==> config.mk <==
export PLATFORM = asap7
export DESIGN_NAME = disp_scan
export DESIGN_NICKNAME = d
export VERILOG_FILES = /design/src/rtl/disp_pkg.sv /design/src/rtl/disp_slot_timer.sv /design/src/rtl/disp_scan.sv
export SDC_FILE = /design/constraint.sdc
export NUM_CORES = 1
export LEC_CHECK = 0
export BUFFER_PORTS_ARGS = -buffer_cell BUFx2_ASAP7_75t_R
export CAP_MARGIN = 15
export CORE_MARGIN = 1
export CORE_UTILIZATION = 61
export CORNER = TC
export CTS_CLUSTER_SIZE = 40
export DETAILED_ROUTE_END_ITERATION = 10
export GPL_ROUTABILITY_DRIVEN = 0
export PLACE_DENSITY = 0.87
export SETUP_SLACK_MARGIN = 50.0
export SYNTH_ARGS = -nofsm -noshare
export SYNTH_HDL_FRONTEND = slang
export SYNTH_SLANG_ARGS = --single-unit
==> constraint.sdc <==
# times in ps, capacitances in fF
create_clock -name clock -period 440 [get_ports clock]
set_clock_uncertainty 10 [all_clocks]
set_input_delay 88 -clock clock [delete_from_list [all_inputs] [get_ports clock]]
set_output_delay 88 -clock clock [all_outputs]
set_load 2 [all_outputs]
==> src/rtl/disp_pkg.sv <==
// disp_pkg: shared constants and types for the display scanner.
//   NUM_SLOTS      - scan slots per frame (six digits plus one annunciator slot)
//   SLOT_*         - slot indices in scan order
//   ANN_*          - bit positions of the annunciators on the segment bus
//   slot_t         - slot index type
//   snap_t         - one frame's worth of captured display inputs
//   slot_onehot()  - digit-enable pattern for a slot
package disp_pkg;

  localparam int NUM_SLOTS = 7;

  typedef logic [2:0] slot_t;

  localparam slot_t SLOT_U10   = 3'd0;
  localparam slot_t SLOT_U01   = 3'd1;
  localparam slot_t SLOT_L1000 = 3'd2;
  localparam slot_t SLOT_L0100 = 3'd3;
  localparam slot_t SLOT_L0010 = 3'd4;
  localparam slot_t SLOT_L0001 = 3'd5;
  localparam slot_t SLOT_ANN   = 3'd6;

  localparam int ANN_AVS   = 0;
  localparam int ANN_DAY   = 1;
  localparam int ANN_MAX   = 2;
  localparam int ANN_TIM   = 3;
  localparam int ANN_COL   = 4;
  localparam int ANN_POINT = 5;

  typedef struct packed {
    logic [7:0] u10;
    logic [7:0] u01;
    logic [7:0] l1000;
    logic [7:0] l0100;
    logic [7:0] l0010;
    logic [7:0] l0001;
    logic [5:0] ann;
  } snap_t;

  function automatic logic [6:0] slot_onehot(input slot_t s);
    return 7'd1 << s;
  endfunction

endpackage

==> src/rtl/disp_slot_timer.sv <==
// disp_slot_timer: dwell counter and slot sequencer for the display scanner.
// Optional macro DISP_BRIGHTNESS_EN exposes the dwell counter so the parent
// can shorten the lit window.
// Ports:
//   clock      in   system clock
//   reset      in   synchronous, active-high
//   slot       out  current scan slot (0..6)
//   frame_tick out  high while slot==0 and tick==0 (first cycle of a frame)
//   blank      out  high during the first BLANK_CYCLES cycles of each slot
//   tick       out  dwell counter (only with DISP_BRIGHTNESS_EN)
module disp_slot_timer
  import disp_pkg::*;
#(
  parameter int DWELL_CYCLES = 1000,
  parameter int BLANK_CYCLES = 8,
  parameter int TICK_W       = (DWELL_CYCLES > 1) ? $clog2(DWELL_CYCLES) : 1
) (
  input  logic              clock,
  input  logic              reset,
  output slot_t             slot,
  output logic              frame_tick,
  output logic              blank
`ifdef DISP_BRIGHTNESS_EN
  ,
  output logic [TICK_W-1:0] tick
`endif
);

  localparam logic [TICK_W-1:0] LAST_TICK = TICK_W'(DWELL_CYCLES - 1);
  localparam logic [TICK_W-1:0] BLANK_T   = TICK_W'(BLANK_CYCLES);

  logic [TICK_W-1:0] tick_r;
  slot_t             slot_r;

  // Dwell counter wraps every DWELL_CYCLES; each wrap advances the slot 0..6.
  always_ff @(posedge clock) begin
    if (reset) begin
      tick_r <= '0;
      slot_r <= SLOT_U10;
    end else if (tick_r == LAST_TICK) begin
      tick_r <= '0;
      slot_r <= (slot_r == SLOT_ANN) ? SLOT_U10 : slot_r + 3'd1;
    end else begin
      tick_r <= tick_r + TICK_W'(1);
      slot_r <= slot_r;
    end
  end

  assign slot       = slot_r;
  assign frame_tick = (slot_r == SLOT_U10) && (tick_r == '0);
  assign blank      = (tick_r < BLANK_T);
`ifdef DISP_BRIGHTNESS_EN
  assign tick       = tick_r;
`endif

endmodule

==> src/rtl/disp_scan.sv <==
// disp_scan: frame-snapshotting, time-multiplexed display driver.
// Captures all digit patterns and annunciators once per frame and scans them
// onto a shared segment bus with one-hot digit enables and a blanking gap at
// each slot change.
// Optional macro DISP_BRIGHTNESS_EN adds a 2-bit bright input that limits the
// lit window to ((DWELL_CYCLES-BLANK_CYCLES)*(bright+1))/4 cycles per slot.
// Ports:
//   clock, reset                     clock and synchronous active-high reset
//   upper10..lower0001 [7:0]         segment patterns {dp,g..a}
//   AVS, DAY, MAX, TIM, col, point   annunciator requests
//   bright [1:0]                     brightness (only with DISP_BRIGHTNESS_EN)
//   seg [7:0]                        shared segment bus (registered)
//   dig_en [6:0]                     one-hot slot enable, bit 6 = annunciators
//   frame_start                      one-cycle pulse after the snapshot loads
module disp_scan
  import disp_pkg::*;
#(
  parameter int DWELL_CYCLES = 1000,
  parameter int BLANK_CYCLES = 8
) (
  input  logic       clock,
  input  logic       reset,
  input  logic [7:0] upper10,
  input  logic [7:0] upper01,
  input  logic [7:0] lower1000,
  input  logic [7:0] lower0100,
  input  logic [7:0] lower0010,
  input  logic [7:0] lower0001,
  input  logic       AVS,
  input  logic       DAY,
  input  logic       MAX,
  input  logic       TIM,
  input  logic       col,
  input  logic       point,
`ifdef DISP_BRIGHTNESS_EN
  input  logic [1:0] bright,
`endif
  output logic [7:0] seg,
  output logic [6:0] dig_en,
  output logic       frame_start
);

  localparam int TICK_W = (DWELL_CYCLES > 1) ? $clog2(DWELL_CYCLES) : 1;

  slot_t      slot_s;
  logic       frame_tick_s;
  logic       blank_s;
  snap_t      snap_r;
  snap_t      snap_in_s;
  snap_t      snap_next_s;
  logic       lit_s;
  logic [7:0] seg_r;
  logic [7:0] seg_next_s;
  logic [6:0] dig_en_r;
  logic [6:0] en_next_s;
  logic       frame_start_r;

`ifdef DISP_BRIGHTNESS_EN
  localparam logic [31:0] LIT_SPAN = 32'(DWELL_CYCLES - BLANK_CYCLES);
  logic [TICK_W-1:0] tick_s;
  logic [1:0]        bright_r;
  logic [1:0]        bright_next_s;
  logic [31:0]       on_len_s;
  logic [31:0]       offset_s;
`endif

  disp_slot_timer #(
    .DWELL_CYCLES(DWELL_CYCLES),
    .BLANK_CYCLES(BLANK_CYCLES),
    .TICK_W      (TICK_W)
  ) u_timer (
    .clock     (clock),
    .reset     (reset),
    .slot      (slot_s),
    .frame_tick(frame_tick_s),
    .blank     (blank_s)
`ifdef DISP_BRIGHTNESS_EN
    ,
    .tick      (tick_s)
`endif
  );

  // Gather the live inputs into snapshot layout.
  always_comb begin
    snap_in_s                = '0;
    snap_in_s.u10            = upper10;
    snap_in_s.u01            = upper01;
    snap_in_s.l1000          = lower1000;
    snap_in_s.l0100          = lower0100;
    snap_in_s.l0010          = lower0010;
    snap_in_s.l0001          = lower0001;
    snap_in_s.ann[ANN_AVS]   = AVS;
    snap_in_s.ann[ANN_DAY]   = DAY;
    snap_in_s.ann[ANN_MAX]   = MAX;
    snap_in_s.ann[ANN_TIM]   = TIM;
    snap_in_s.ann[ANN_COL]   = col;
    snap_in_s.ann[ANN_POINT] = point;
  end

  // The output stage uses the values being captured on the frame-start edge,
  // so even with no blanking the first lit cycle of a frame is never stale.
  always_comb begin
    snap_next_s = snap_r;
`ifdef DISP_BRIGHTNESS_EN
    bright_next_s = bright_r;
`endif
    if (frame_tick_s) begin
      snap_next_s = snap_in_s;
`ifdef DISP_BRIGHTNESS_EN
      bright_next_s = bright;
`endif
    end else begin
      snap_next_s = snap_r;
`ifdef DISP_BRIGHTNESS_EN
      bright_next_s = bright_r;
`endif
    end
  end

  // Lit window: after the blanking gap, optionally cut short by brightness.
  always_comb begin
    lit_s = 1'b0;
`ifdef DISP_BRIGHTNESS_EN
    on_len_s = (LIT_SPAN * (32'(bright_next_s) + 32'd1)) >> 2;
    offset_s = 32'(tick_s) - 32'(BLANK_CYCLES);
    if (blank_s) begin
      lit_s = 1'b0;
    end else begin
      lit_s = (offset_s < on_len_s);
    end
`else
    if (blank_s) begin
      lit_s = 1'b0;
    end else begin
      lit_s = 1'b1;
    end
`endif
  end

  // Segment/enable selection for the current slot.
  always_comb begin
    seg_next_s = '0;
    en_next_s  = '0;
    if (lit_s) begin
      en_next_s = slot_onehot(slot_s);
      case (slot_s)
        SLOT_U10:   seg_next_s = snap_next_s.u10;
        SLOT_U01:   seg_next_s = snap_next_s.u01;
        SLOT_L1000: seg_next_s = snap_next_s.l1000;
        SLOT_L0100: seg_next_s = snap_next_s.l0100;
        SLOT_L0010: seg_next_s = snap_next_s.l0010;
        SLOT_L0001: seg_next_s = snap_next_s.l0001;
        SLOT_ANN:   seg_next_s = {2'b00, snap_next_s.ann};
        default: begin
          seg_next_s = '0;
          en_next_s  = '0;
        end
      endcase
    end else begin
      seg_next_s = '0;
      en_next_s  = '0;
    end
  end

  // Snapshot and output registers.
  always_ff @(posedge clock) begin
    if (reset) begin
      snap_r        <= '0;
      seg_r         <= '0;
      dig_en_r      <= '0;
      frame_start_r <= 1'b0;
`ifdef DISP_BRIGHTNESS_EN
      bright_r      <= 2'd0;
`endif
    end else begin
      snap_r        <= snap_next_s;
      seg_r         <= seg_next_s;
      dig_en_r      <= en_next_s;
      frame_start_r <= frame_tick_s;
`ifdef DISP_BRIGHTNESS_EN
      bright_r      <= bright_next_s;
`endif
    end
  end

  assign seg         = seg_r;
  assign dig_en      = dig_en_r;
  assign frame_start = frame_start_r;

endmodule

-- Word level (Yosys, flattened, before mapping)
Index checks and enable logic that the tools add are counted.
- shift operators: 1
- mux-type cells: 3
- bitwise operators: 1
- magnitude comparators: 1
- equal/unequal tests: 7
- add/sub/neg operators: 2
- reductions and logical operators: 7
- operator list (kind ; number):
    case mux 8 bit (7 select lines) ; 1
    two-way mux 54 bit ; 1
    adder 10 x 1 -> 10 bit, second input constant ; 1
    equality test 10 bit, second input constant ; 1
    logical NOT 10 bit ; 1
    less-than comparator 10 x 4 -> 1 bit, second input constant ; 1
    equality test 3 bit, second input constant ; 3
    OR reduction 7 bit ; 1
    << shifter 1 x 3 -> 7 bit, first input constant ; 1
    equality test 3 x 2 -> 1 bit, second input constant ; 2
    OR reduction 2 bit ; 2
    adder 3 x 1 -> 3 bit, second input constant ; 1
    equality test 3 x 1 -> 1 bit, second input constant ; 1
    logical NOT 3 bit ; 1
    two-way mux 3 bit ; 1
    OR reduction 3 bit ; 1
    logical AND 1 bit ; 1
    NOT 1 bit ; 1
- output and inout bits: 16
- bits in registers: 83
- input port bits: 56

-- Logic depth before layout (Yosys ltp)
Gate-level depths: netlist of run 1.
- depth after elaboration: 4
- depth in mapped cells: 8

-- Hierarchy
From an unflattened synthesis of run 1, not the netlist that was laid out.
- cell total of the unflattened synthesis: 394
- area total of the unflattened synthesis: 54.544 sq um
- by module, submodules not included (module ; seq. area each (sq um) ; cells each ; times used ; area an instance (sq um)):
    disp_scan ; 20.412 ; 333 ; 1 ; 46.000
    disp_slot_timer ; 3.791 ; 61 ; 1 ; 8.544

-- Least setup slack after synthesis of run 1
OpenSTA, ideal clock, no wires.
- kind: reg2reg
- start: register u_timer.tick_r[4]
- end: register snap_r[10] (netlist bit)
- arrival: 284.3 ps
- required time: 409.9 ps
- clock period less this slack: 314.4 ps
- setup time: 20.1 ps
- cell stages (with the launch flop): 8
- slack: 125.6 ps
- path through: DFFHQNx1 > AND4x1 > AND4x1 > NAND2x2 > BUFx3 > BUFx3 > NAND2x1 > OA211x2
- word-level cells in the longest chain between the ends: 3
- RTL lines (item ; RTL line ; text):
    from (decl) ; disp_slot_timer.sv:32 ; logic [TICK_W-1:0] tick_r;
    from (signal assigned) ; disp_slot_timer.sv:44 ; tick_r <= tick_r + TICK_W'(1);
    logical NOT 10 bit ; disp_slot_timer.sv:50 ; assign frame_tick = (slot_r == SLOT_U10) && (tick_r == '0);
    logical AND 1 bit ; disp_slot_timer.sv:50 ;
    two-way mux 54 bit ; disp_scan.sv:107 ; if (frame_tick_s) begin
    to (signal assigned) ; disp_scan.sv:176 ; snap_r <= snap_next_s;
    to (decl) ; disp_scan.sv:48 ; snap_t snap_r;
No other way between the ends.
A chain may end at the register's enable or synchronous reset.

-- Worst setup path in the final report of run 1
- start: register u_timer.slot_r[0] (netlist: u_timer.slot[0])
- end: register snap_r[37] (netlist bit)
- word-level cells in the longest chain between the ends: 3
- RTL lines (item ; RTL line ; text):
    from (decl) ; disp_slot_timer.sv:33 ; slot_t slot_r;
    from (signal assigned) ; disp_slot_timer.sv:42 ; slot_r <= (slot_r == SLOT_ANN) ? SLOT_U10 : slot_r + 3'd1;
    from (signal assigned) ; disp_slot_timer.sv:45 ; slot_r <= slot_r;
    logical NOT 3 bit ; disp_slot_timer.sv:50 ;
    logical AND 1 bit ; disp_slot_timer.sv:50 ;
    two-way mux 54 bit ; disp_scan.sv:107 ;
No other way between the ends.

==> summary by stage, run 1 <==
Synthesis
The warning count from the yosys run is 1. Synthesis produced a netlist with a net count of 446. The number of cells produced by synthesis is 390. The share of Yosys cell area claimed by the top area cell type is 46.2%. Yosys attributes the largest share of cell area to DFFHQNx1_ASAP7_75t_R, OA211x2_ASAP7_75t_R, AO21x1_ASAP7_75t_R. Synthesis instantiated 27 different standard cells from the library. The area of the mapped netlist is roughly 52 um^2. After synthesis the netlist holds a flip-flop and latch count of 83. Of the synthesized area, sequential elements account for 46.2%. The average instance area after synthesis is 0.134 um^2. DFFHQNx1_ASAP7_75t_R takes more of the synthesized area than any other cell.

Cells and area
From synthesis to final layout, the design area changed by 14.5%. The library cell used most frequently in the layout, excluding fill and tap cells, is DFFHQNx1_ASAP7_75t_R. The share of post-route cells with drive strength above 1 is 39.9%. The combined flip-flop and latch cell area is about 24 um^2.

The filler cells instantiated in the layout total roughly 430. The repair_antennas step left the layout with diodes totalling 0. In the layout the commonest cells are DFFHQNx1_ASAP7_75t_R, BUFx2_ASAP7_75t_R, INVx1_ASAP7_75t_R, OA211x2_ASAP7_75t_R, AO21x1_ASAP7_75t_R.

The number of non-filler instances in the completed layout is ~520. The net count reported at finish is 507. The share of the core filled with cells is 70.8%. The area used by multi-input combinational logic is 24.0 um^2.

Detailed routing
Wire segments on M4 add up to approximately 96 um in the final route. The final route contains between 3k and 4k vias. The wire length the detailed router placed on M2 is approximately 340 um.

The average wire length per cell after detail routing is 1.87 um. The detailed-route DRC error count is 0. The final layout contains routed wiring with a total length of ~980 um. The first detailed-routing pass ran for 4 iterations. The DRC violation total after the first TritonRoute iteration is 81. Detailed routing placed a total of a little under 500 um of wire on M3. After detailed routing, the number of vias per cell comes to 6.97. The number of nets still failing antenna checks after routing is 0.

CTS
The clock passes through at most 2 buffers. The H-tree generated during clock tree synthesis spans 3 levels. The TritonCTS clock tree is done. The tree built by TritonCTS fans out to 83 sinks. At the later pin of the worst-skew pair, clock insertion delay measures a little under 70 ps.

The clock tree root buffer cell is BUFx2_ASAP7_75t_R. After clock tree synthesis, the setup repair step added 0 buffers. After clock tree synthesis, the flow added hold-fix buffers numbering 0.

The number of buffers inserted during clock tree synthesis is 9. The post-cts resize count is 0. After clock tree synthesis, the clock-pin slew on the worst setup and hold paths is just under 40 ps.

Global routing
The via count of the first global-routing pass is 3541. The total grt overflow is 0. For this run, the total global-route usage over all layers was measured as under 10%.

The global-route wire length before repair is 1.58 mm. The maximum number of pins on one net before global-route repair is 34.

Timing
In the finished design, the share of the clock period the worst path needs comes to 80.7%. The worst slew margin relative to its limit is roughly 44%. The setup violation total in the final timing report is 0. Setup repair after global routing left no endpoint under its margin.

The final hold violation count is 0. At the pin with the least slew margin, the transition time is between 150 and 200 ps. The max-slew violation total from the final report is 0.

The smallest setup slack after layout is 84.9 ps. The maximum operating frequency is 2.82 GHz. Summed over all failing endpoints, the final setup total negative slack is 0 ps.

The smallest clock period supported by the final layout is computed as ~360 ps.

Place
Summed over all nets, the half-perimeter wirelength after detailed placement is approximately 720 um. The number of placed instances, taps included, is ~510. The worst setup timing slack at the placement stage is approximately 90 ps. The quantity of I/O buffers inserted on ports is between 70 and 80.

Worst setup path
Walking the worst path, the cells encountered are AND3x4 -> AND4x2 -> BUFx3 -> AND2x2 -> NOR2x1 -> AO21x1 -> AND2x2. The cell type of the slowest stage on the worst timing path is DFFHQNx1_ASAP7_75t_R. The start of the worst register-to-register path is u_timer.slot[0]. STA classifies the critical path endpoint as a flop.

In this design, the critical path's most frequently occurring cell is AND2x2_ASAP7_75t_R. The critical path is of the flop to flop type. The worst register-to-register path ends at snap_r[37]. STA puts the critical path data required time at 495 ps.

STA classifies the critical path startpoint as a flop. The highest net fanout along the worst path is 24. For flop-to-flop paths, the worst setup slack is between 80 and 90 ps. Data arrives at the worst endpoint at 410 ps. In this design, the stage delay of the slowest critical-path cell is 91 ps. The number of cells traversed by the worst register-to-register path is 7.

Pwr
For this design the static power due to leakage is around 50 nW. The worst IR drop on VDD is 2.68 mV. The design draws around 500 uW. The power per unit of standard cell area is about 8300 mW/mm^2.

Floorplanning
The area enclosed by the die boundary is 127 um^2. The top-level I/O count is just over 70. The core region area is about 85 um^2.

After floorplanning, the core was divided into 34 placement rows. The horizontal die dimension is between 10 and 15 um. In this run the vertical extent of the chip is approximately 11 um. Once the floorplan was initialized, standard cells occupied 61.9% of the core.

Hold path
The worst-case hold path end point is u_timer.slot[2]. The worst hold path was traced through 2 stages. The path type of the worst min-delay path is input port to flop.

In this run the most critical hold path is launched from reset.

Run
Across the run, the number of max-cap violations was 0.

Status
The run finished with clean final reports.
## worst max path at each step
stage                 startpoint    endpoint  slack [ps]  cells past startpoint
2_1_floorplan  u_timer.tick_r[4]  snap_r[10]         126                      7
3_3_place_gp     u_timer.slot[2]      seg[4]          98                      7
3_5_place_dp     u_timer.slot[0]      seg[4]          92                      7
4_1_cts          u_timer.slot[0]  snap_r[37]          86                      7
5_1_grt          u_timer.slot[0]  snap_r[36]          74                      7
6_report         u_timer.slot[0]  snap_r[37]          85                      7
## synthesized netlist by cell type (all sizes together)
master	number
AO32	2
AOI211	1
OR5	1
BUF	27
OA211	41
AO21	35
AND2	22
OR4	2
OA21	15
OR2	5
NAND2	33
INV	44
NOR2	16
OAI22	14
AND4	3
OR3	11
XOR2	3
AO221	6
AND3	22
AOI21	2
DFFHQN	83
OAI21	2
## state kept, by name, summed over array words and instances, names as in the netlist
name            flops
u_timer.tick_r     10
snap_r             54
dig_en              7
u_timer.slot        3
frame_start         1
seg                 8
## kinds of logic (layout without fill, tap and decap cells)
| group | after synthesis | count (layout) | synth area share [%] |
|---|---|---|---|
| buf+inv | 71 | 137 | 8.06 |
| flops | 83 | 83 | 46.2 |
| compound gates | 118 | 118 | 25.1 |
| xor+xnor | 3 | 3 | 0.918 |
| simple gates | 115 | 115 | 19.7 |
## layout make-up
type	count	share of cell area, %
Clock buffer	13	2.70
Clock inverter	3	0.777
Inverter	44	3.21
Multi-Input combinational cell	236	40.0
Sequential cell	83	40.3
Tap cell	68	3.30
Timing Repair Buffer	77	9.69
## worst max-delay path, delay by kind of cell, from the launching register on
kind,cells,cell delay (ps)
buffers and inverters,1,41
AND/OR/NAND/NOR,5,182
flip-flops,1,91
AO/OA/AOI/OAI,1,24
## metal layers
| metal | track usage [%] | part of all wire [%] | vias to the layer above |
|---|---|---|---|
| M1 | - | - | 1460 |
| M2 | 20.9 | 35 | 1930 |
| M3 | 20.1 | 50 | 208 |
| M4 | 2.97 | 9.8 | 54 |
| M5 | 4.05 | 5.2 | 0 |
| M6 | 0 | 0 | 0 |
| M7 | 0 | 0 | - |
## stage by stage
| stage | hold WS, ps | instance area (um^2) |
|---|---|---|
| after floorplan | 52.7 | 52.4 |
| after global placement | 53.9 | 57.9 |
| after detailed placement | 54.6 | 57.9 |
| after CTS | 19.4 | 60.0 |
| after global routing | 16.3 | 60.0 |
| final | 20.3 | 60.0 |
## power by group
part           internal, mW  leakage [nW]  total [mW]  switching [mW]
logic                0.0480          30.4      0.0881          0.0401
clock network        0.0696          2.38       0.148          0.0787
registers             0.246          18.6       0.259          0.0127
total                 0.364          51.4       0.496           0.131
(Power assumes the default switching activity.)
==> inputs of run 2 (changes only) <==
CORE_UTILIZATION = 51   (was 61)
PLACE_DENSITY = 0.78   (was 0.87)
clock period = 310 ps   (was 440 ps; I/O delays follow)
==> summary by stage, run 2 (same netlist as run 1, synthesis figures left out) <==
CTS
Clock-pin slew was measured on the worst setup and hold paths at around 42 ps. The insertion delay of the later-clocked pin in the worst-skew pair is 67 ps. The H-tree generated during clock tree synthesis spans 3 levels. TritonCTS built the clock tree.

The clock tree buffer depth is 2. The count of clock tree sinks is 83. The clock tree root buffer cell is BUFx2_ASAP7_75t_R. The number of buffers inserted during clock tree synthesis is 9.

Cells and area
The number of flip-flops in the largest register is between 50 and 60. Cells with a size suffix above 1 make up 45.5% of the layout. The library cells used most frequently in the layout, excluding fill and tap cells, are BUFx2_ASAP7_75t_R, DFFHQNx1_ASAP7_75t_R, INVx1_ASAP7_75t_R, OA211x2_ASAP7_75t_R, AO21x1_ASAP7_75t_R. More flip-flops sit in one register than any other, and that register is snap_r. From synthesis to final layout, the design area changed by 23.2%. The net count of the finished layout is 545. Excluding fillers, the count of instances in the completed layout stands at between 500 and 600. The number of antenna repair diodes is 0.

Detailed routing
In the final routing, the length of wire on M2 measures between 400 and 500 um. After detailed routing, the number of remaining DRC violations is 0. The number of nets still failing antenna checks after routing is 0. The mean number of vias per cell is slightly below 7.

The detailed router finished its first iteration with 95 violations. The routed wire length is roughly 1.1 mm. The M3 wirelength from detailed routing is ~530 um. For this block, the via count after detailed routing is 3894. The average wire length per cell after detail routing is a little under 2 um.

Before antenna repair, the detailed router went through 3 iterations. The M4 wirelength from detailed routing is 115 um.

Worst setup path
By startpoint and endpoint, the worst setup path is classified as flop to flop. The largest incremental delay on the critical path is 67 ps. The kind of end point of the critical path is a flop. The arrival time at the worst endpoint is around 350 ps. STA classifies the critical path startpoint as a flop. For the worst setup path, the data required time is approximately 370 ps.

On the critical path, the stage with the largest delay is an instance of DFFHQNx1_ASAP7_75t_R. In this run the worst path has a maximum fanout of 6. Traced cell by cell, the critical path runs through AND4x1 -> AND4x2 -> NAND2x2 -> BUFx6f -> OA211x2 -> OR3x1 -> OA21x2.

Pwr
In this run, the clock network consumes about 30% of the power. The net load switching power is approximately 190 uW. Summed over all cells, the static leakage comes to around 60 nW.

The net switching fraction of the power is roughly 26%. Power spread over the standard cell area amounts to ~11000 mW/mm^2. The worst IR drop on VDD is about 4.7 mV. The part of the total power dissipated in combinational logic is between 20% and 30%. The internal power contribution is ~550 uW. Per report_power, the sequential group accounts for a little under 50% of the total.

Timing
The setup violation total in the final timing report is 0. The maximum operating frequency is between 3 and 4 GHz. In the final timing run, aggregate negative setup slack is 0 ps. The final critical delay including setup and external delays is 294 ps.

Setup repair after global routing could not meet its margin everywhere. The transition at the pin with the smallest max-transition slack is ~110 ps. The final hold violation count was 0. The share of the cycle needed by the critical path after routing is a little over nine tenths.

The worst slew margin relative to its limit is roughly 66%. The smallest setup slack after layout is between 15 and 20 ps. The max-slew violation total from the final report is 0.

Floorplanning
The site row count is 37. The vertical die dimension is 12.1 um. The die covers 147 um^2. The core region area is about 100 um^2. approximately 70 I/O pins were placed. The die is 12.1 um wide.

The starting density of the core is between 50% and 60%.

Global routing
The total routing usage reported by global routing is a little under a tenth. Entering global routing, the biggest net connects 46 pins. The total grt overflow is 0. The via count of the first global-routing pass is 3675.

The global-route wire length before repair is 1.73 mm.

Run
The max-capacitance violation count is 0.

Place
Including well taps, the total number of placed cells is between 500 and 600. The count of buffers added on input and output ports is 71. After legalization and detailed placement, the total HPWL measured 742 um. The worst setup timing slack at the placement stage is ~18 ps.

Hold path
The path type of the worst min-delay path is input port to flop.

Status
The run finished with clean final reports.
## run 2: changes by cell type in the layout (fill, tap and decap cells not counted), moves of 2 or more
cell                 before  now
NAND2x1_ASAP7_75t_R      32   30
BUFx4f_ASAP7_75t_R        1    5
BUFx2_ASAP7_75t_R        80   83
BUFx3_ASAP7_75t_R         4   32
BUFx10_ASAP7_75t_R        2    0
BUFx12f_ASAP7_75t_R       0    5
NAND2x2_ASAP7_75t_R       1    3
## run 2: repair_timing
| action | in CTS | in global routing |
|---|---|---|
| pin swaps | 9 | 8 |
| endpoints found under the setup margin | 41 | 66 |
| resized for setup | 13 | 4 |
| gates cloned | 4 | 0 |
| setup buffers | 16 | 4 |
| hold buffers | 1 | 0 |
| endpoints found under the hold margin | 2 | 0 |
## run 2: path summary, 6_finish.rpt
kind	from	end	slack, ps	cells after the start
hold / removal	lower0010[4]	snap_r[18]	9	2
hold reg to reg	snap_r[20]	snap_r[20]	55	2
setup reg to reg	u_timer.tick_r[3]	seg[7]	16	7
setup / recovery	u_timer.tick_r[3]	seg[7]	16	7
## run 2: routing by layer
| layer | vias up | track usage [%] | part of all wire, % |
|---|---|---|---|
| M2 | 2047 | 20.6 | 37 |
| M5 | 0 | 2.97 | 3.8 |
| M1 | 1537 | - | - |
| M7 | - | 0 | 0 |
| M4 | 49 | 3.25 | 11 |
| M3 | 261 | 17.7 | 49 |
| M6 | 0 | 0 | 0 |
## run 2: final cells by class
| type | instances | area (um^2) |
|---|---|---|
| Clock buffer | 15 | 1.95 |
| Clock inverter | 1 | 0.0729 |
| Fill cell | 545 | 36.3 |
| Inverter | 44 | 1.94 |
| Multi-Input combinational cell | 237 | 24.3 |
| Sequential cell | 83 | 24.2 |
| Tap cell | 74 | 2.16 |
| Timing Repair Buffer | 114 | 9.96 |
## run 2: metrics by stage
step	power [mW]	cell area, um^2	hold slack (ps)	utilization (%)
detailed placement	0.509	59.4	54.2	58.9
finish	0.740	64.6	8.81	64.0
CTS	0.737	64.0	7.88	63.5
global placement	0.507	59.4	54.3	58.9
floorplan	0.488	52.7	46.7	-
global route	0.759	64.6	3.43	64.0
## run 2: power groups by stage
| stage | registers (mW) | logic [mW] | clock network [mW] |
|---|---|---|---|
| 6_report | 0.367 | 0.150 | 0.223 |
| 2_1_floorplan | 0.379 | 0.109 | 0 |
| 3_3_place_gp | 0.381 | 0.126 | 0 |
| 4_1_cts | 0.366 | 0.147 | 0.224 |
| 5_1_grt | 0.368 | 0.157 | 0.234 |
| 3_5_place_dp | 0.381 | 0.128 | 0 |
## run 2: worst max-delay path: cells and delay by family (launching register included)
family          cells  cell delay (ps)
simple gates        4              133
flops               1               67
compound gates      2               56
buf+inv             1               26
==> inputs of run 3 (changes only) <==
ABC_AREA = 1   (was default)
CORE_UTILIZATION = 53   (was 51)
PLACE_DENSITY = 0.79   (was 0.78)
==> summary by stage, run 3 <==
Status
The run finished with clean final reports.

Floorplanning
Row generation in the floorplan step produced roughly 40 rows. The horizontal die dimension is 13.4 um. The initial utilization of the core area, before any placement, comes to approximately 55%. The core region area is ~130 um^2.

The area enclosed by the die boundary is ~180 um^2. The top-level I/O count is 72. The die is around 13 um tall.

Synthesis
The area of the mapped netlist is 68.8 um^2. Averaged over all synthesized cells, the footprint is approximately 0.13 um^2. After synthesis, the share of flip-flops with an asynchronous set or reset is 0%. The number of unique standard cell types used by synthesis is 23.

Synthesis handed over a netlist of 537 instances. The number of synthesized register bits is 83. After synthesis, the most frequently instantiated cells are AOI21x1_ASAP7_75t_R, INVx1_ASAP7_75t_R, DFFHQNx1_ASAP7_75t_R, OAI21x1_ASAP7_75t_R, NOR3x1_ASAP7_75t_R. DFFHQNx1_ASAP7_75t_R takes more of the synthesized area than any other cell.

The warning count from the yosys run is 1. The share of Yosys cell area claimed by the top area cell type is around a third. The sequential cell area fraction in the yosys report is a little over a third. By area the synthesized netlist is led by DFFHQNx1_ASAP7_75t_R, AOI21x1_ASAP7_75t_R, OAI21x1_ASAP7_75t_R. The most used flip-flop cell after synthesis is DFFHQNx1_ASAP7_75t_R. The number of nets produced by synthesis is around 600.

Detailed routing
The routed wire length is ~1.5 mm. The wire length the detailed router placed on M2 is approximately 560 um. The via count of the routed design is around 5k. The detailed-router iteration count before antenna repair is 3. In the detailed route, the total length drawn on M3 is around 720 um.

After detailed routing, the M4 layer carries 170 um of wire. The average wire length per cell after detail routing is roughly 2.1 um. The mean number of vias per cell is roughly 7. The detailed-route DRC error count is 0. The number of nets still failing antenna checks after routing is 0. After the first detailed-routing iteration, the DRC count stood at slightly above 100.

Cells and area
The repair_antennas step left the layout with diodes totalling 0. The area growth from synthesis to final layout is 23.9%. Leaving out fill and tap cells, the most frequent cell in the layout is AOI21x1_ASAP7_75t_R. The net count of the finished layout is 695. The number of non-filler instances in the completed layout is 722.

The register ranked first by flip-flop count is snap_r. The share of post-route cells with drive strength above 1 is 35.0%. Measured on the finished design, the core utilization comes to between 60% and 70%. The register with the most flip-flops in the layout has 54 of them. The top cell types in the final layout, fill and taps aside, are AOI21x1_ASAP7_75t_R, INVx1_ASAP7_75t_R, DFFHQNx1_ASAP7_75t_R, BUFx2_ASAP7_75t_R, OAI21x1_ASAP7_75t_R.

CTS
CTS built an H-tree with a depth of 3. The TritonCTS clock tree is done. Counting every sink on the clock net gives 83. After clock tree synthesis, the clock-pin slew on the worst setup and hold paths is around 24 ps.

The clock tree root buffer cell is BUFx4_ASAP7_75t_R. The number of buffers inserted by hold repair at cts is 0. The clock tree buffer depth is 2. Clock latency on the worst-skew pair, taken at its later pin, is 63 ps. The number of buffers inserted during clock tree synthesis is 9.

Worst setup path
The startpoint of the worst setup timing path is u_timer.slot[0]. At the worst endpoint, the required time is 349 ps. The worst register-to-register path begins at u_timer.slot[0]. The worst setup path is launched from a flop.

The highest net fanout along the worst path is 8. The critical path is of the flop to flop type. STA classifies the critical path endpoint as a flop. The worst register-to-register path has a depth of 11. For the worst setup path, the data arrival time is around 330 ps.

Timing
The share of the cycle needed by the critical path after routing is 94.8%. The worst slew margin relative to its limit is ~65%. The max-slew violation total from the final report is 0. The setup violation total in the final timing report is 0. The final hold violation count is 0. At the pin with the least slew margin, the transition time is 113 ps. Timing would allow up to about 3.4 GHz. The worst path in the final design needs a cycle of 294 ps, including I/O delays and setup. The final sum of negative setup slack is 0 ps. Setup repair after global routing could not meet its margin everywhere.

Place
Port buffering added 71 buffers. Detailed placement finished with a half-perimeter wire length of around 1.0 mm. In this run, placement finished with an instance count of slightly below 700.

Global routing
After global routing the overflow that remains totals 0. The global-route wire length before repair is between 2 and 2.5 mm. The total routing usage reported by global routing is around a tenth. The via count of the first global-routing pass is around 4.6k. The maximum number of pins on one net before global-route repair is 45.

Hold path
The startpoint identified for the worst hold timing path is lower0100[6]. The path type of the worst min-delay path is input port to flop. The worst hold path was traced through 3 stages.

Pwr
Power spread over the standard cell area amounts to approximately 8000 mW/mm^2. Overall power consumption after layout is estimated at 693 uW. The worst IR drop on VDD is approximately 2.6 mV.

The leakage power total is 76.8 nW.

Run
Max-cap violations in this run came to 0.
==> run 3: final timing paths <==
path                     end  slack, ps
hold / removal    snap_r[28]         13
setup / recovery      seg[7]         16
setup reg to reg      seg[7]         16
hold reg to reg    snap_r[9]         53
==> run 3: power by group <==
part	internal, mW	switching (mW)	leakage [nW]
logic	0.0761	0.0993	56.7
registers	0.340	0.00738	18.6
clock network	0.0722	0.0980	1.52
==> run 3: cell families after synthesis <==
family / after synthesis / share of synthesized area [%]
AO/OA/AOI/OAI: 183 / 30.0
AND/OR/NAND/NOR: 147 / 24.6
buffers and inverters: 123 / 9.98
flip-flops: 83 / 35.2
XOR/XNOR: 1 / 0.233
==> run 3: per-stage QoR <==
stage / instance area (um^2) / hold WS (ps) / setup WS, ps
after floorplan: 69.9 / 52.2 / 27.2
after detailed placement: 76.6 / 53.4 / 15.0
after global routing: 85.3 / 9.67 / 7.02
after global placement: 76.6 / 52.9 / 19.0
after CTS: 80.9 / 12.0 / 29.6
final: 85.3 / 13.4 / 16.2
==> run 3: per-layer routing <==
metal | share of wire [%] | vias to the layer above | track usage [%]
M7 | 0 | - | 0
M6 | 0 | 0 | 0
M5 | 3.5 | 0 | 3.31
M4 | 11 | 48 | 3.25
M3 | 48 | 341 | 19.1
M2 | 37 | 2735 | 23.4
M1 | - | 1935 | -
==> run 3: worst max-delay path, cell delays in order (launching register included) <==
cell,delay [ps]
DFFHQNx1_ASAP7_75t_R,61
BUFx3_ASAP7_75t_R,24
NAND2x2_ASAP7_75t_R,11
NOR2x2_ASAP7_75t_R,15
NAND2x2_ASAP7_75t_R,14
BUFx6f_ASAP7_75t_R,25
BUFx10_ASAP7_75t_R,30
NOR3x1_ASAP7_75t_R,20
OAI21x1_ASAP7_75t_R,15
NAND2x1_ASAP7_75t_R,18
NOR2x1_ASAP7_75t_R,16
AOI21x1_ASAP7_75t_R,14
==> run 3: final cells by class <==
class	count	area (um^2)
clock buffer	12	1.27
fill	583	40.2
inverter	86	3.82
multi-input combinational	332	41.2
sequential	83	24.2
tap	82	2.39
timing repair buffer	127	12.4
==> run 3: what timing repair did <==
item,in CTS,in global routing
setup buffers,13,8
resized for setup,33,34
endpoints found under the setup margin,46,22
pin swaps,1,11
gates cloned,5,5
